**src/rtl/pipelined_addsub_if.sv**
```systemverilog
//------------------------------------------------------------------------------
// pipelined_addsub_if
// Operand/result handshake bundle for the pipelined adder/subtractor.
// slave modport is the arithmetic core; master modport is the producer and
// consumer side that drives operands and accepts results.
// Revision: 1.0 - initial release
//------------------------------------------------------------------------------
`default_nettype none

interface pipelined_addsub_if #(
  parameter int WIDTH = 32
);
  logic             in_valid;
  logic             in_ready;
  logic [WIDTH-1:0] val_1;
  logic [WIDTH-1:0] val_2;
  logic             sub;
  logic             out_valid;
  logic             out_ready;
  logic [WIDTH-1:0] out;
  logic             carry_out;
  logic             overflow;
  logic             zero;

  modport slave (
    input  in_valid, val_1, val_2, sub, out_ready,
    output in_ready, out_valid, out, carry_out, overflow, zero
  );

  modport master (
    output in_valid, val_1, val_2, sub, out_ready,
    input  in_ready, out_valid, out, carry_out, overflow, zero
  );
endinterface

`default_nettype wire

```
**src/rtl/pipelined_addsub.sv**
```systemverilog
//------------------------------------------------------------------------------
// pipelined_addsub
// A +/- B split into STAGES equal carry-chained slices, one slice per register
// stage. Upper operand slices ride forward with the data; finished lower
// result slices ride along too, so every slice leaves the last stage aligned.
// Whole-pipeline stall when the result is held by the consumer.
// Optional build macro: PIPELINED_ADDSUB_SATURATE_EN clamps the result to the
// signed limit on two's-complement overflow.
// WIDTH must be divisible by STAGES.
// Revision: 1.0 - initial release
//------------------------------------------------------------------------------
`default_nettype none

module pipelined_addsub #(
  parameter int WIDTH  = 32,
  parameter int STAGES = 4
) (
  input  wire logic             clk,
  input  wire logic             rst_n,
  pipelined_addsub_if.slave     bus
);

  localparam int c_SW   = WIDTH / STAGES;
  localparam int c_LAST = STAGES - 1;
  localparam int c_MSB  = WIDTH - 1;

  logic             w_adv;
  logic [WIDTH-1:0] w_bp;

  // The whole pipe moves only when the output slot is empty or being drained.
  assign w_adv        = !g_stage[c_LAST].r_vld || bus.out_ready;
  assign bus.in_ready = w_adv;

  // Subtraction is A + ~B + 1; the +1 enters as the slice-0 carry-in.
  assign w_bp = bus.sub ? ~bus.val_2 : bus.val_2;

  generate
    for (genvar k = 0; k < STAGES; k++) begin : g_stage
      logic             r_vld;
      logic             r_c;
      logic [WIDTH-1:0] r_a;
      logic [WIDTH-1:0] r_b;
      logic [WIDTH-1:0] r_sum;

      logic             w_vin;
      logic             w_cin;
      logic [WIDTH-1:0] w_ain;
      logic [WIDTH-1:0] w_bin;
      logic [WIDTH-1:0] w_sin;
      logic [WIDTH-1:0] w_snx;
      logic [c_SW:0]    w_slice;

      if (k == 0) begin : g_first
        assign w_vin = bus.in_valid;
        assign w_ain = bus.val_1;
        assign w_bin = w_bp;
        assign w_cin = bus.sub;
        assign w_sin = '0;
      end else begin : g_rest
        assign w_vin = g_stage[k-1].r_vld;
        assign w_ain = g_stage[k-1].r_a;
        assign w_bin = g_stage[k-1].r_b;
        assign w_cin = g_stage[k-1].r_c;
        assign w_sin = g_stage[k-1].r_sum;
      end

      assign w_slice = {1'b0, w_ain[k*c_SW +: c_SW]}
                     + {1'b0, w_bin[k*c_SW +: c_SW]}
                     + {{c_SW{1'b0}}, w_cin};

      // Splice this stage's slice into the partial result carried so far.
      always_comb begin
        w_snx                   = w_sin;
        w_snx[k*c_SW +: c_SW]   = w_slice[c_SW-1:0];
      end

      // Stage register: valid always shifts on advance; data loads only for a
      // real operation so bubbles leave the last result and flags untouched.
      always_ff @(posedge clk) begin
        if (!rst_n) begin
          r_vld <= 1'b0;
          r_c   <= 1'b0;
          r_a   <= '0;
          r_b   <= '0;
          r_sum <= '0;
        end else if (w_adv) begin
          r_vld <= w_vin;
          if (w_vin) begin
            r_c   <= w_slice[c_SW];
            r_a   <= w_ain;
            r_b   <= w_bin;
            r_sum <= w_snx;
          end
        end
      end
    end
  endgenerate

  logic [WIDTH-1:0] w_raw;
  logic [WIDTH-1:0] w_out;
  logic             w_am;
  logic             w_bm;
  logic             w_ovf;

  assign w_raw = g_stage[c_LAST].r_sum;
  assign w_am  = g_stage[c_LAST].r_a[c_MSB];
  assign w_bm  = g_stage[c_LAST].r_b[c_MSB];
  assign w_ovf = (w_am == w_bm) && (w_raw[c_MSB] != w_am);

`ifdef PIPELINED_ADDSUB_SATURATE_EN
  // Clamp toward the sign of A, which is the direction of the true result.
  always_comb begin
    w_out = w_raw;
    if (w_ovf) begin
      w_out = w_am ? {1'b1, {(WIDTH-1){1'b0}}} : {1'b0, {(WIDTH-1){1'b1}}};
    end
  end
`else
  assign w_out = w_raw;
`endif

  assign bus.out_valid = g_stage[c_LAST].r_vld;
  assign bus.out       = w_out;
  assign bus.carry_out = g_stage[c_LAST].r_c;
  assign bus.overflow  = w_ovf;
  assign bus.zero      = (w_out == '0);

endmodule

`default_nettype wire

```
**src/flat_wrapper.sv**
```systemverilog
// flat-port wrapper written by rule: the top's interface ports become plain ports
module pipelined_addsub_flat 
#(
  parameter int WIDTH  = 32,
  parameter int STAGES = 4
)
  (clk, rst_n, bus_in_valid, bus_val_1, bus_val_2, bus_sub, bus_out_ready, bus_in_ready, bus_out_valid, bus_out, bus_carry_out, bus_overflow, bus_zero);
  pipelined_addsub_if #(.WIDTH(WIDTH)) bus_i ();
  input  wire logic clk;
  input  wire logic rst_n;
  input wire logic [$bits(bus_i.in_valid)-1:0] bus_in_valid;
  input wire logic [$bits(bus_i.val_1)-1:0] bus_val_1;
  input wire logic [$bits(bus_i.val_2)-1:0] bus_val_2;
  input wire logic [$bits(bus_i.sub)-1:0] bus_sub;
  input wire logic [$bits(bus_i.out_ready)-1:0] bus_out_ready;
  output wire logic [$bits(bus_i.in_ready)-1:0] bus_in_ready;
  output wire logic [$bits(bus_i.out_valid)-1:0] bus_out_valid;
  output wire logic [$bits(bus_i.out)-1:0] bus_out;
  output wire logic [$bits(bus_i.carry_out)-1:0] bus_carry_out;
  output wire logic [$bits(bus_i.overflow)-1:0] bus_overflow;
  output wire logic [$bits(bus_i.zero)-1:0] bus_zero;
  assign bus_i.in_valid = bus_in_valid;
  assign bus_i.val_1 = bus_val_1;
  assign bus_i.val_2 = bus_val_2;
  assign bus_i.sub = bus_sub;
  assign bus_i.out_ready = bus_out_ready;
  assign bus_in_ready = bus_i.in_ready;
  assign bus_out_valid = bus_i.out_valid;
  assign bus_out = bus_i.out;
  assign bus_carry_out = bus_i.carry_out;
  assign bus_overflow = bus_i.overflow;
  assign bus_zero = bus_i.zero;
  pipelined_addsub #(.WIDTH(WIDTH), .STAGES(STAGES)) u_core (.clk(clk), .rst_n(rst_n), .bus(bus_i));
endmodule
```
**config.mk**
```make
export PLATFORM = asap7
export DESIGN_NAME = pipelined_addsub_flat
export DESIGN_NICKNAME = d
export VERILOG_FILES = /design/src/rtl/pipelined_addsub_if.sv /design/src/rtl/pipelined_addsub.sv /design/src/flat_wrapper.sv
export SDC_FILE = /design/constraint.sdc
export NUM_CORES = 1
export LEC_CHECK = 0
export ABC_CLOCK_PERIOD_IN_PS = 325
export BUFFER_PORTS_ARGS = -buffer_cell BUFx2_ASAP7_75t_R
export CORE_MARGIN = 2.5
export CORE_UTILIZATION = 45
export CORNER = BC
export CTS_CLUSTER_DIAMETER = 8
export CTS_CLUSTER_SIZE = 25
export DETAILED_ROUTE_END_ITERATION = 8
export PLACE_DENSITY = 0.71
export SLEW_MARGIN = 20
export SYNTH_ARGS = -nofsm -noshare
export SYNTH_HDL_FRONTEND = slang
export SYNTH_SLANG_ARGS = --single-unit
```
**constraint.sdc**
```tcl
# times in ps, capacitances in fF
create_clock -name clk -period 325 [get_ports clk]
set_clock_uncertainty 5 [all_clocks]
set_input_delay 32.5 -clock clk [delete_from_list [all_inputs] [get_ports clk]]
set_output_delay 32.5 -clock clk [all_outputs]
set_load 10 [all_outputs]
```
# [Word-level counts from Yosys, hierarchy flattened]
# Index checks and enable logic that the tools add are counted.
[totals] out_inout_bits=37 register_bits=344 word_cells=40 inputBits=69
[classes] n_eq_ne=2 n_bitwise=1 muxes=1 add_sub_neg=8 n_reduce_logical=8
[ops] cell="8-bit by 8-bit adder with 9-bit output" count=4
[ops] cell="9-bit by 1-bit adder with 9-bit output" count=4
[ops] cell="32-bit logical NOT" count=1
[ops] cell="32-bit 2-to-1 mux" count=1
[ops] cell="32-bit inverter" count=1
[ops] cell="2-bit AND reduction" count=4
[ops] cell="1-bit equality test" count=1
[ops] cell="1-bit logical AND" count=1
[ops] cell="1-bit logical NOT" count=1
[ops] cell="1-bit logical OR" count=1
[ops] cell="1-bit inequality test" count=1

# [Logic depth before layout (Yosys ltp)]
# Gate-level depths: netlist (run 1).
[logic_depth] word_depth=4 ltp_mapped=13 mapped_depth_nobuf=11

# [Least setup slack after synthesis (run 1)]
# OpenSTA, ideal clock, no wires.
[synth_path] path_kind="input-to-reg" start="in bus_sub" end="reg u_core.g_stage[0].r_sum[6]" n_path_buf=4 stages=13 arrival_ps=348.9 setup_time_ps=8.8 t_required_ps=311.2 setup_slack_ps=-37.8 cell_sequence="BUFx5 > BUFx2 > BUFx2 > BUFx2 > AO21x1 > FAx1 > INVx1 > OR3x1 > OA211x2 > OA22x2 > OA211x2 > OA211x2 > OR3x2"
[synth_between] elab_chain_cells=3
[synth_lines] item="start: declaration" line_no="flat_wrapper.sv:14" rtl="input wire logic [$bits(bus_i.sub)-1:0] bus_sub;"
[synth_lines] item="32-bit 2-to-1 mux" line_no="pipelined_addsub.sv:35" rtl="assign w_bp = bus.sub ? ~bus.val_2 : bus.val_2;"
[synth_lines] item="8-bit by 8-bit adder with 9-bit output" line_no="pipelined_addsub.sv:68" rtl="+ {1'b0, w_bin[k*c_SW +: c_SW]}"
[synth_lines] item="9-bit by 1-bit adder with 9-bit output *" line_no="pipelined_addsub.sv:69" rtl="+ {{c_SW{1'b0}}, w_cin};"
[synth_lines] item="end signal: assignment" line_no="pipelined_addsub.sv:92" rtl="r_sum <= w_snx;"
[synth_lines] item="end: declaration" line_no="pipelined_addsub.sv:43" rtl="logic [WIDTH-1:0] r_sum;"
# Every way passes the cells marked *; elsewhere a longest branch is shown, timed or not.
# A chain may end at the register's enable or synchronous reset.

# [Final worst setup path (run 1)]
[layout_path] start="reg u_core.g_stage[2].r_c" end="reg u_core.g_stage[3].r_c (netlist: u_core.bus.carry_out)"
[layout_between] elab_chain_cells=1
[layout_lines] item="start: declaration" line_no="pipelined_addsub.sv:40" rtl="logic r_c;"
[layout_lines] item="start signal: assignment" line_no="pipelined_addsub.sv:89" rtl="r_c <= w_slice[c_SW];"
[layout_lines] item="9-bit by 1-bit adder with 9-bit output" line_no="pipelined_addsub.sv:69"
[layout_lines] item="end signal: assignment" line_no="pipelined_addsub.sv:89"
[layout_lines] item="end: declaration" line_no="pipelined_addsub.sv:40"
# Every way passes these cells.

==> metrics.yaml, run 1 <==
outcome: "finished clean"
drive_gt1_frac: 0.497
synthCells: 987
setup_viol: 0
r2r_slack_ps: 60
ff_latch_area_um2: 54.2
clkSinkCount: 186
final_util: 0.535
postRouteWirelength_mm: 2.45
die_w_um: 22.2
grt_max_degree: 89
synth-seq-cells: 186
dp_slack_ps: 31.5
drtAntennaViolNets: 0
postCtsSetupRepairBufs: 0
rsz0062_at_grt: "false"
remaining_drc_errors: 0
routed-via-count: 8693
final_max_slew_viol_count: 0
cts_resized: 0
yosys_warnings: 1
avgSynthCellArea_um2: 0.134
final_critical_path_setup_slack_ps: 60.0
critical_path_class: "flop to flop"
hold_viol_final: 0
clk_latency_ps: 66
yosysUniqueCellTypes: 36
clkTransAtPathRegs_ps: 18
nFillCells: 1403
place.gp.congestion: 0.527
nets: 1202
stdcell_area_um2: 153
cts_buffers: 17
grt_util_all_layers: 0.0597
core-area_um2: 286
dr.first_iter.drc_count: 336
required_ps: 374
period_minus_slack_ps: 265
synthesis.nets: 1063
cts_tree: "built"
rows: 62
dp_hpwl_mm: 1.84
wl_per_cell_um: 1.94
cp_common_cell: "MAJx2"
cts_root_buffer: "BUFx4"
overflow: 0
crit_arrival_ps: 313
vdd_drop_max_v: 0.00549
max_slew_margin: 0.386
initial_utilization: 0.464
end_kind: "flop"
path_delay_family: "adder cells"
diodes: 0
syn_area_um2: 132
final.setup.tns_ps: 0
cp_slowest_stage_delay_ps: 40
worstPathMaxFanout: 2
p_per_area_nw_per_um2: 14100
die_area_um2: 491
grt_pass1_vias: 7778
maxCapViolations: 0
crit_path_start_kind: "flop"
mostFrequentLayoutCell: "OA211x2"
first_pass_iters: 4
syn_to_final_growth_pct: 15.5
yosysSeqAreaShare: 0.410
slowest_stage: "DFFHQNx1"
multiInputGateArea_um2: 67.0
p_total_uw: 2160
worstHoldPathType: "input pin to flop"
tightest_slew_ps: 197
place_area_um2: 140
grt_pass1_wl_mm: 3.88
htreeDepth: 4
mostFrequentLayoutCells: "OA211x2 (187), DFFHQNx1 (186), BUFx2 (178)"
max_clock_freq_ghz: 3.77
num_io_pins: 106
portBuffers: 105
cellLeakagePower_uw: 0.102
die_height_um: 22.2
cp.buffers_inverters: 2
period_share: 0.815
clk_path_buf_depth: 2
vias_per_cell: 6.88
crit_chain: "INVx1, FAx1, INVx1, FAx1, MAJx2, MAJx2, MAJx2, MAJx2, MAJx2, OAI21x1, OA211x2"
cell type report:
cell class | instances | share of cell area
Timing Repair Buffer | 193 | 0.0946
Inverter | 133 | 0.0382
Multi-Input combinational cell | 595 | 0.438
Sequential cell | 186 | 0.355
Tap cell | 124 | 0.0236
Clock inverter | 15 | 0.0288
Clock buffer | 17 | 0.0220
kinds of logic after synthesis:
kind of cell | synth area share
AND/OR/NAND/NOR | 0.157
flip-flops | 0.410
buffers and inverters | 0.0853
adder cells (fa/ha/maj) | 0.0375
XOR/XNOR | 0.0932
AO/OA/AOI/OAI | 0.217
metal layers:
metal / track usage / wire length, um
M7: 0 / 0
M6: 0 / 0
M5: 0.0194 / 85
M4: 0.0225 / 197
M3: 0.103 / 1070
M2: 0.149 / 1100
through the flow:
| step | hold slack [ps] | cells |
|---|---|---|
| global placement | 46.1 | 1157 |
| finish | 2.99 | 1263 |
| floorplan | 38.6 | 987 |
| global route | 0.412 | 1263 |
| CTS | 0.104 | 1255 |
| detailed placement | 46.4 | 1157 |
cells in the mapped netlist:
cell type,number,area (um2)
OA211x2,187,21.8
AO32x1,1,0.117
OAI22x1,1,0.146
BUFx6f,1,0.146
AOI21x1,3,0.350
DFFHQNx1,186,54.2
AO221x1,3,0.437
AOI22x1,1,0.146
OA31x2,2,0.437
BUFx3,1,0.0875
AO21x1,22,1.92
NOR2x1,9,0.787
MAJx2,27,3.54
OR3x2,1,0.102
BUFx2,70,5.10
INVx1,131,5.73
OR3x1,45,3.94
OA222x2,1,0.175
OR4x1,1,0.102
AND5x1,4,0.467
OA21x2,19,1.94
OR2x4,1,0.117
FAx1,7,1.43
BUFx5,1,0.117
AND4x1,6,0.612
AND2x2,9,0.787
AND3x1,9,0.787
OAI21x1,5,0.583
AO33x2,1,0.146
XNOR2x2,28,4.49
AND2x4,1,0.146
OR2x2,7,0.612
OA22x2,4,0.583
XOR2x2,49,7.86
NAND2x1,141,12.3
INVx2,2,0.117
registers in the layout (all words and copies together), names as in the netlist:
register,cells
u_core.bus.out_valid,1
u_core.bus.carry_out,1
u_core.g_stage.r_a,49
u_core.g_stage.r_c,3
u_core.g_stage.r_sum,48
u_core.bus.out,32
u_core.g_stage.r_vld,3
u_core.g_stage.r_b,49
power breakdown:
part           switching [uW]  total, uW  internal [uW]
Sequential               46.1        980            934
Combinational             186        413            227
Clock                     418        767            349
path summary, 6_finish.rpt:
check	startpoint	to	cells past startpoint
max	u_core.g_stage[2].r_c	u_core.bus.carry_out	11
min	bus_in_valid	u_core.g_stage[0].r_sum[7]	3
max reg2reg	u_core.g_stage[2].r_c	u_core.bus.carry_out	11
min reg2reg	u_core.g_stage[2].r_sum[23]	u_core.bus.out[23]	2
worst reg2reg max path: stages, from the launching register on:
cell      delay, ps
DFFHQNx1         40
INVx1            15
FAx1             21
INVx1            16
FAx1             21
MAJx2            25
MAJx2            22
MAJx2            21
MAJx2            22
MAJx2            21
OAI21x1           8
OA211x2          20
what timing repair did:
item                                    4_1_cts  5_1_grt
hold buffers                                 66        8
endpoints found under the hold margin        44        7
endpoints found under the setup margin        0        0
Power figures use the tool's default switching activity.
==> run 2: changes to the inputs <==
--- a/config.mk
+++ b/config.mk
@@ -5,7 +5,7 @@
 export SDC_FILE = /design/constraint.sdc
 export NUM_CORES = 1
 export LEC_CHECK = 0
-export ABC_CLOCK_PERIOD_IN_PS = 325
+export ABC_CLOCK_PERIOD_IN_PS = 230
 export BUFFER_PORTS_ARGS = -buffer_cell BUFx2_ASAP7_75t_R
 export CORE_MARGIN = 2.5
 export CORE_UTILIZATION = 45
==> constraint.sdc (replaced) <==
# times in ps, capacitances in fF
create_clock -name clk -period 230 [get_ports clk]
set_clock_uncertainty 5 [all_clocks]
set_input_delay 23 -clock clk [delete_from_list [all_inputs] [get_ports clk]]
set_output_delay 23 -clock clk [all_outputs]
set_load 10 [all_outputs]
==> run 2 against run 1 <==
- the run now ends with negative setup slack unresolved
- via count up 4.6%
- sequential share of layout area decreased by 1.5 points
- core utilization increased by 2.4 points
- critical endpoint unchanged
- first-iteration DRC count is 15% lower
- routed wire length increased by 3.3%
- clock-buffer cell count up 2
- sequential power grew 41%
- final cell count rose by 6.2%
- sequential cell count is the same
- highest routed layer unchanged
- die area unchanged
- register-to-register slack got worse by 83 ps
- power up 47%
==> metrics.yaml, run 2 (synthesis gave the netlist of run 1 again) <==
final_critical_path_setup_slack_ps: -22.6  # -82.6 ps
worstPathMaxFanout: 2  # unchanged
slowest_stage: "DFFHQNx1"
ff_latch_area_um2: 54.2  # unchanged
p_per_area_nw_per_um2: 19800  # +41%
first_pass_iters: 4  # unchanged
hold_path_depth: 4  # +1
clk_path_buf_depth: 2  # unchanged
clkTransAtPathRegs_ps: 14  # -3 ps
gr-usage-m4: 0.0243  # +0.00183
crit_path_start_kind: "flop"
period_share: 1.10  # +0.283
nets: 1280  # +6.5%
drtAntennaViolNets: 0  # unchanged
crit_chain: "INVx2, FAx1, INVx1, FAx1, MAJx2, MAJx2, MAJx2, MAJx2, MAJx2, OAI21x1, OA211x2"
final_max_slew_viol_count: 0  # unchanged
vias_per_cell: 6.78  # -1.5%
grt_pass1_wl_mm: 3.98  # +2.7%
tightest_slew_ps: 107  # -89.4 ps
reg2regPathDepth: 11  # unchanged
m3_usage: 0.110  # +0.00695
grtUsagem2: 0.152  # +0.00242
place_inst: 1196  # +3.4%
violations: "negative setup slack"
final_util: 0.559  # +0.0238
cts_root_buffer: "BUFx4"
multiInputGateArea_um2: 67.0  # unchanged
cp_slowest_stage_delay_ps: 41  # about the same
die_w_um: 22.2  # unchanged
hold_viol_final: 0  # unchanged
vdd_drop_max_v: 0.00713  # +30%
max_slew_margin: 0.665  # +0.279
reg.largest.list: "u_core.g_stage.r_a: 49 flops, u_core.g_stage.r_b: 49 flops, u_core.g_stage.r_sum: 48 flops"
mostFrequentLayoutCell: "BUFx2"
outcome: "finished with violations"
cp_common_cell: "MAJx2"
period_minus_slack_ps: 253  # -12.4 ps
rows: 62  # unchanged
grt_util_all_layers: 0.0613  # +0.00154
crit_arrival_ps: 302  # -11 ps
r2r_start: "u_core.g_stage[2].r_c"
path_delay_family: "adder cells"
place.gp.congestion: 0.533  # +1.3%
die_height_um: 22.2  # unchanged
die_area_um2: 491  # unchanged
grt.busiest_layer: "M2"
r2r_slack_ps: -23  # -83 ps
cp.buffers_inverters: 2  # unchanged
dr.first_iter.drc_count: 286  # -15%
cts_tree: "built"
required_ps: 280  # -94 ps
num_io_pins: 106  # unchanged
htreeDepth: 4  # unchanged
cts_buffers: 17  # unchanged
worstReg2RegEnd: "u_core.bus.carry_out"
critical_path_class: "flop to flop"
grt_pass1_vias: 8081  # +3.9%
core-area_um2: 286  # unchanged
routed-via-count: 9091  # +4.6%
mostFrequentLayoutCells: "BUFx2 (211), OA211x2 (187), DFFHQNx1 (186)"
postRouteWirelength_mm: 2.53  # +3.3%
wl_per_cell_um: 1.89  # -2.7%
setup_viol: 10  # +10
remaining_drc_errors: 0  # unchanged
worstHoldPathType: "input pin to flop"
portBuffers: 105  # unchanged
overflow: 0  # unchanged
dp_hpwl_mm: 1.89  # +3.1%
clk_latency_ps: 65  # about the same
cellLeakagePower_uw: 0.110  # +7.6%
syn_to_final_growth_pct: 20.6
rsz0062_at_grt: "true"
layout.cells.non_filler: 1341  # +6.2%
grt_max_degree: 56  # -37%
diodes: 0  # unchanged
whs_endpoint: "u_core.g_stage[0].r_b[17]"
end_kind: "flop"
holdCritStartpoint: "bus_val_2[17]"
initial_utilization: 0.464  # unchanged
max_clock_freq_ghz: 3.96  # +4.9%
nFillCells: 1371  # -2.3%
maxCapViolations: 0  # unchanged
drive_gt1_frac: 0.535  # +0.0380
clkSinkCount: 186  # unchanged
==> run 2: report_power, final <==
part           total [uW]  switching (uW)  leakage [uW]  internal (uW)
Clock                1160             568       0.00573            593
Sequential           1380            63.4        0.0302           1320
Combinational         626             275        0.0740            351
==> run 2: final cells by class <==
cell class,count,area share
repair buffers,271,0.133
clock inverters,13,0.0214
well taps,124,0.0226
flip-flops and latches,186,0.339
inverters,133,0.0372
multi-input cells,595,0.420
clock buffers,19,0.0266
==> run 2: tightest hold or removal path, cell delays in order <==
cell and delay (ps):
BUFx2 10, BUFx2 12, XOR2x2 17, OA211x2 20
==> run 2: how the worst max path moves through the flow <==
stage,startpoint,endpoint,cells after the start
final,u_core.g_stage[2].r_c,u_core.bus.carry_out,11
after global routing,u_core.g_stage[2].r_c,u_core.bus.carry_out,11
after CTS,u_core.g_stage[2].r_c,u_core.bus.carry_out,11
after detailed placement,bus_val_2[0],u_core.g_stage[0].r_sum[6],11
after global placement,bus_val_2[0],u_core.g_stage[0].r_sum[6],11
after floorplan,bus_sub,u_core.g_stage[0].r_sum[6],13
==> run 2: repair_timing <==
item                       4_1_cts  5_1_grt
setup endpoints to repair       11       14
resized for setup                5        1
setup buffers                    5        3
hold buffers                    98       10
hold endpoints to repair        51       10
pin swaps                       17        7
==> run 2: metrics by stage <==
stage | setup slack [ps] | power [uW] | hold slack (ps) | area, um2 | setup TNS [ps]
after floorplan | -68.9 | 1910 | 29.1 | 133 | -272
after global placement | -40.4 | 2000 | 40.5 | 144 | -245
after detailed placement | -42.8 | 2000 | 40.6 | 144 | -275
after CTS | -23.5 | 3180 | 0.132 | 159 | -126
after global routing | -30.4 | 3240 | 0.123 | 160 | -195
final | -22.6 | 3170 | 2.34 | 160 | -117
==> run 2: metal layers <==
metal  vias up  wire length, um
M2        4923             1110
M3         349             1120
M1        3753                -
M7           -                0
M4          66              230
M5           0               69
M6           0                0
==> run 3: changes to the inputs <==
--- a/config.mk
+++ b/config.mk
@@ -5,6 +5,7 @@
 export SDC_FILE = /design/constraint.sdc
 export NUM_CORES = 1
 export LEC_CHECK = 0
+export ABC_AREA = 1
 export ABC_CLOCK_PERIOD_IN_PS = 230
 export BUFFER_PORTS_ARGS = -buffer_cell BUFx2_ASAP7_75t_R
 export CORE_MARGIN = 2.5
==> run 3 against run 2 <==
- the run now ends clean
- register-to-register slack improved by 35 ps
- core utilization fell by 0.99 points
- non-clock buffer count fell by 13
- clock-buffer cell count fell by 2
- clock power fell by 10%
- combinational power rose by 4.3%
- routed wire length fell by 4.0%
- critical path type is now flop to primary output
- largest cell class unchanged
- largest power group unchanged
==> metrics.yaml, run 3 <==
yosysSeqAreaShare: 0.414  # +0.00456
multiInputGateArea_um2: 66.9  # -0.15%
cts_root_buffer: "BUFx4"
synthesis.nets: 1057  # -0.56%
first_pass_iters: 4  # unchanged
yosysUniqueCellTypes: 26  # -28%
reg2regPathDepth: 9  # -2
nets: 1273  # -0.55%
async_flop_share: 0  # unchanged
maxCapViolations: 0  # unchanged
mostFrequentLayoutCell: "BUFx2"
max_clock_freq_ghz: 4.37  # +10%
ys_top_cells_by_count: "DFFHQNx1 (186), AOI21x1 (126), AO21x1 (121), INVx1 (116), OA21x2 (106)"
cellLeakagePower_uw: 0.0972  # -12%
whs_ps: 2.74  # +0.393 ps
holdCritStartpoint: "bus_val_1[2]"
clk_latency_ps: 65  # about the same
avgSynthCellArea_um2: 0.134  # -0.50%
cp_common_cell: "AND4x1"
syn_area_um2: 131  # -1.1%
remaining_drc_errors: 0  # unchanged
num_io_pins: 106  # unchanged
required_ps: 202  # -78 ps
vdd_drop_max_v: 0.00671  # -5.9%
diodes: 0  # unchanged
r2r_slack_ps: 13  # +35 ps
r2r_start: "u_core.g_stage[2].r_a[24]"
end_kind: "primary output"
clkTransAtPathRegs_ps: 16  # about the same
rsz0062_at_grt: "true"
grt_max_degree: 56  # unchanged
worstHoldPathType: "input pin to flop"
tightest_slew_ps: 104  # -3.68 ps
syn_to_final_growth_pct: 19.4
htreeDepth: 4  # unchanged
die_w_um: 22.1  # -0.42%
vias_per_cell: 6.40  # -5.7%
portBuffers: 105  # unchanged
final_util: 0.549  # -0.00990
dr.first_iter.drc_count: 176  # -38%
grt_pass1_wl_mm: 3.97  # -0.35%
crit_arrival_ps: 201  # -101 ps
cp_slowest_stage_delay_ps: 40  # about the same
period_minus_slack_ps: 229  # -23.6 ps
hold_path_depth: 6  # +2
dp_slack_ps: 6.70  # +49.5 ps
netlist_top_cells_area: "DFFHQNx1 (41%), AOI21x1 (11%), OA21x2 (8.3%), AO21x1 (8.1%), XOR2x2 (6.7%)"
setup_viol: 0  # -10
synth_top_flop_cell: "DFFHQNx1"
synthDominantCellAreaShare: 0.414  # +0.00456
cts_tree: "built"
outcome: "finished clean"
place.gp.congestion: 0.529  # -0.92%
yosys_warnings: 1  # unchanged
drive_gt1_frac: 0.430  # -0.105
synthCells: 981  # -0.61%
synth-seq-cells: 186  # unchanged
reg.largest.list: "u_core.g_stage.r_a: 49 flops, u_core.g_stage.r_b: 49 flops, u_core.g_stage.r_sum: 48 flops"
rows: 62  # unchanged
overflow: 0  # unchanged
routed-via-count: 8531  # -6.2%
worstPathMaxFanout: 2  # unchanged
dp_hpwl_mm: 1.85  # -2.1%
final.setup.tns_ps: 0  # +117 ps
synth.most_common_cell: "DFFHQNx1"
grt_pass1_vias: 7996  # -1.1%
clkSinkCount: 186  # unchanged
worstReg2RegEnd: "u_core.bus.out[30]"
whs_endpoint: "u_core.g_stage[0].r_sum[5]"
crit_chain: "AND4x1, AND4x1, AND5x1, BUFx6f"
initial_utilization: 0.460  # -0.00365
mostFrequentLayoutCells: "BUFx2 (222), DFFHQNx1 (186), AOI21x1 (126)"
core-area_um2: 285  # -0.32%
grt_util_all_layers: 0.0613  # about the same
postRouteWirelength_mm: 2.43  # -4.0%
p_per_area_nw_per_um2: 19700  # -0.79%
critical_path_class: "flop to primary output"
ff_latch_area_um2: 54.2  # unchanged
clk_path_buf_depth: 2  # unchanged
die_area_um2: 487  # -0.85%
final_max_slew_viol_count: 0  # unchanged
nFillCells: 1489  # +8.6%
drtAntennaViolNets: 0  # unchanged
hold_viol_final: 0  # unchanged
place_area_um2: 140  # -2.6%
crit_path_start_kind: "flop"
max_slew_margin: 0.676  # +0.0115
synth_top_area_cell: "DFFHQNx1"
wl_per_cell_um: 1.82  # -3.5%
final_critical_path_setup_slack_ps: 1.00  # +23.6 ps
cts_buffers: 17  # unchanged
slowest_stage: "DFFHQNx1"
stdcell_area_um2: 156  # -2.1%
die_height_um: 22.1  # -0.42%
period_share: 0.996  # -0.103
run 3: changes by cell type after synthesis, moves of 7 or more:
cell / change
INVx1: -15
AND3x1: -7
AO21x1: +99
BUFx2: -14
OAI21x1: +15
NAND2x1: -75
MAJx2: -24
AOI21x1: +123
OA21x2: +87
NOR2x1: +25
XNOR2x2: -14
OA211x2: -161
OR3x1: -44
run 3: per-layer routing:
layer  GRT usage  part of all wire  wire [um]  vias up
M1             -                 -          -     3648
M2         0.148              0.46       1110     4560
M3         0.110              0.44       1070      247
M4        0.0237             0.074        180       74
M5        0.0184             0.032         77        2
M6             0                 0          0        0
M7             0                 0          0        -
run 3: logic make-up (layout without fill, tap and decap cells):
group,after synthesis,in the layout,synth area share
DFF,186,186,0.414
adders and majority gates,10,10,0.0139
xor gates and xnor gates,69,69,0.0845
and+or+nand+nor,138,138,0.0959
AOI/OAI and AO/OA,399,399,0.317
buffers and inverters,179,408,0.0750
run 3: worst max path at each step:
stage / startpoint / endpoint / cells past startpoint
final: u_core.bus.out[2] / bus_zero / 4
after global routing: u_core.bus.out[4] / bus_zero / 4
after CTS: u_core.bus.out[4] / bus_zero / 4
after detailed placement: u_core.g_stage[2].r_a[24] / u_core.bus.out[30] / 9
after global placement: u_core.g_stage[2].r_a[24] / u_core.bus.out[30] / 9
after floorplan: u_core.g_stage[2].r_a[24] / u_core.bus.out[30] / 9
run 3: worst max-delay path, delay by kind of cell, from the launching register on:
family                 cells  cell delay [ps]
buffers and inverters      1               17
flip-flops                 1               40
AND/OR/NAND/NOR            3               77
run 3: per-stage QoR:
stage                     total power [uW]  cells
after floorplan                       1940    981
after global placement                2020   1168
after detailed placement              2020   1168
after CTS                             3100   1330
after global routing                  3160   1334
final                                 3080   1334
run 3: what timing repair did:
action | in CTS | in global routing
hold endpoints to repair | 59 | 4
gates resized for setup | 3 | 0
setup buffers | 16 | 0
endpoints found under the setup margin | 1 | 2
hold buffers | 114 | 4
pin swaps | 2 | 2
run 3: area by class of cell:
class                           count  area share
Clock buffer                       17      0.0215
Clock inverter                     15      0.0199
Inverter                          118      0.0334
Multi-Input combinational cell    616       0.428
Sequential cell                   186       0.347
Tap cell                          124      0.0231
Timing Repair Buffer              258       0.128
run 3: report_power, final:
| part | internal [uW] | switching (uW) | leakage [uW] |
|---|---|---|---|
| registers | 1320 | 61.0 | 0.0302 |
| logic | 332 | 321 | 0.0621 |
| clock network | 481 | 564 | 0.00494 |
| total | 2130 | 946 | 0.0972 |
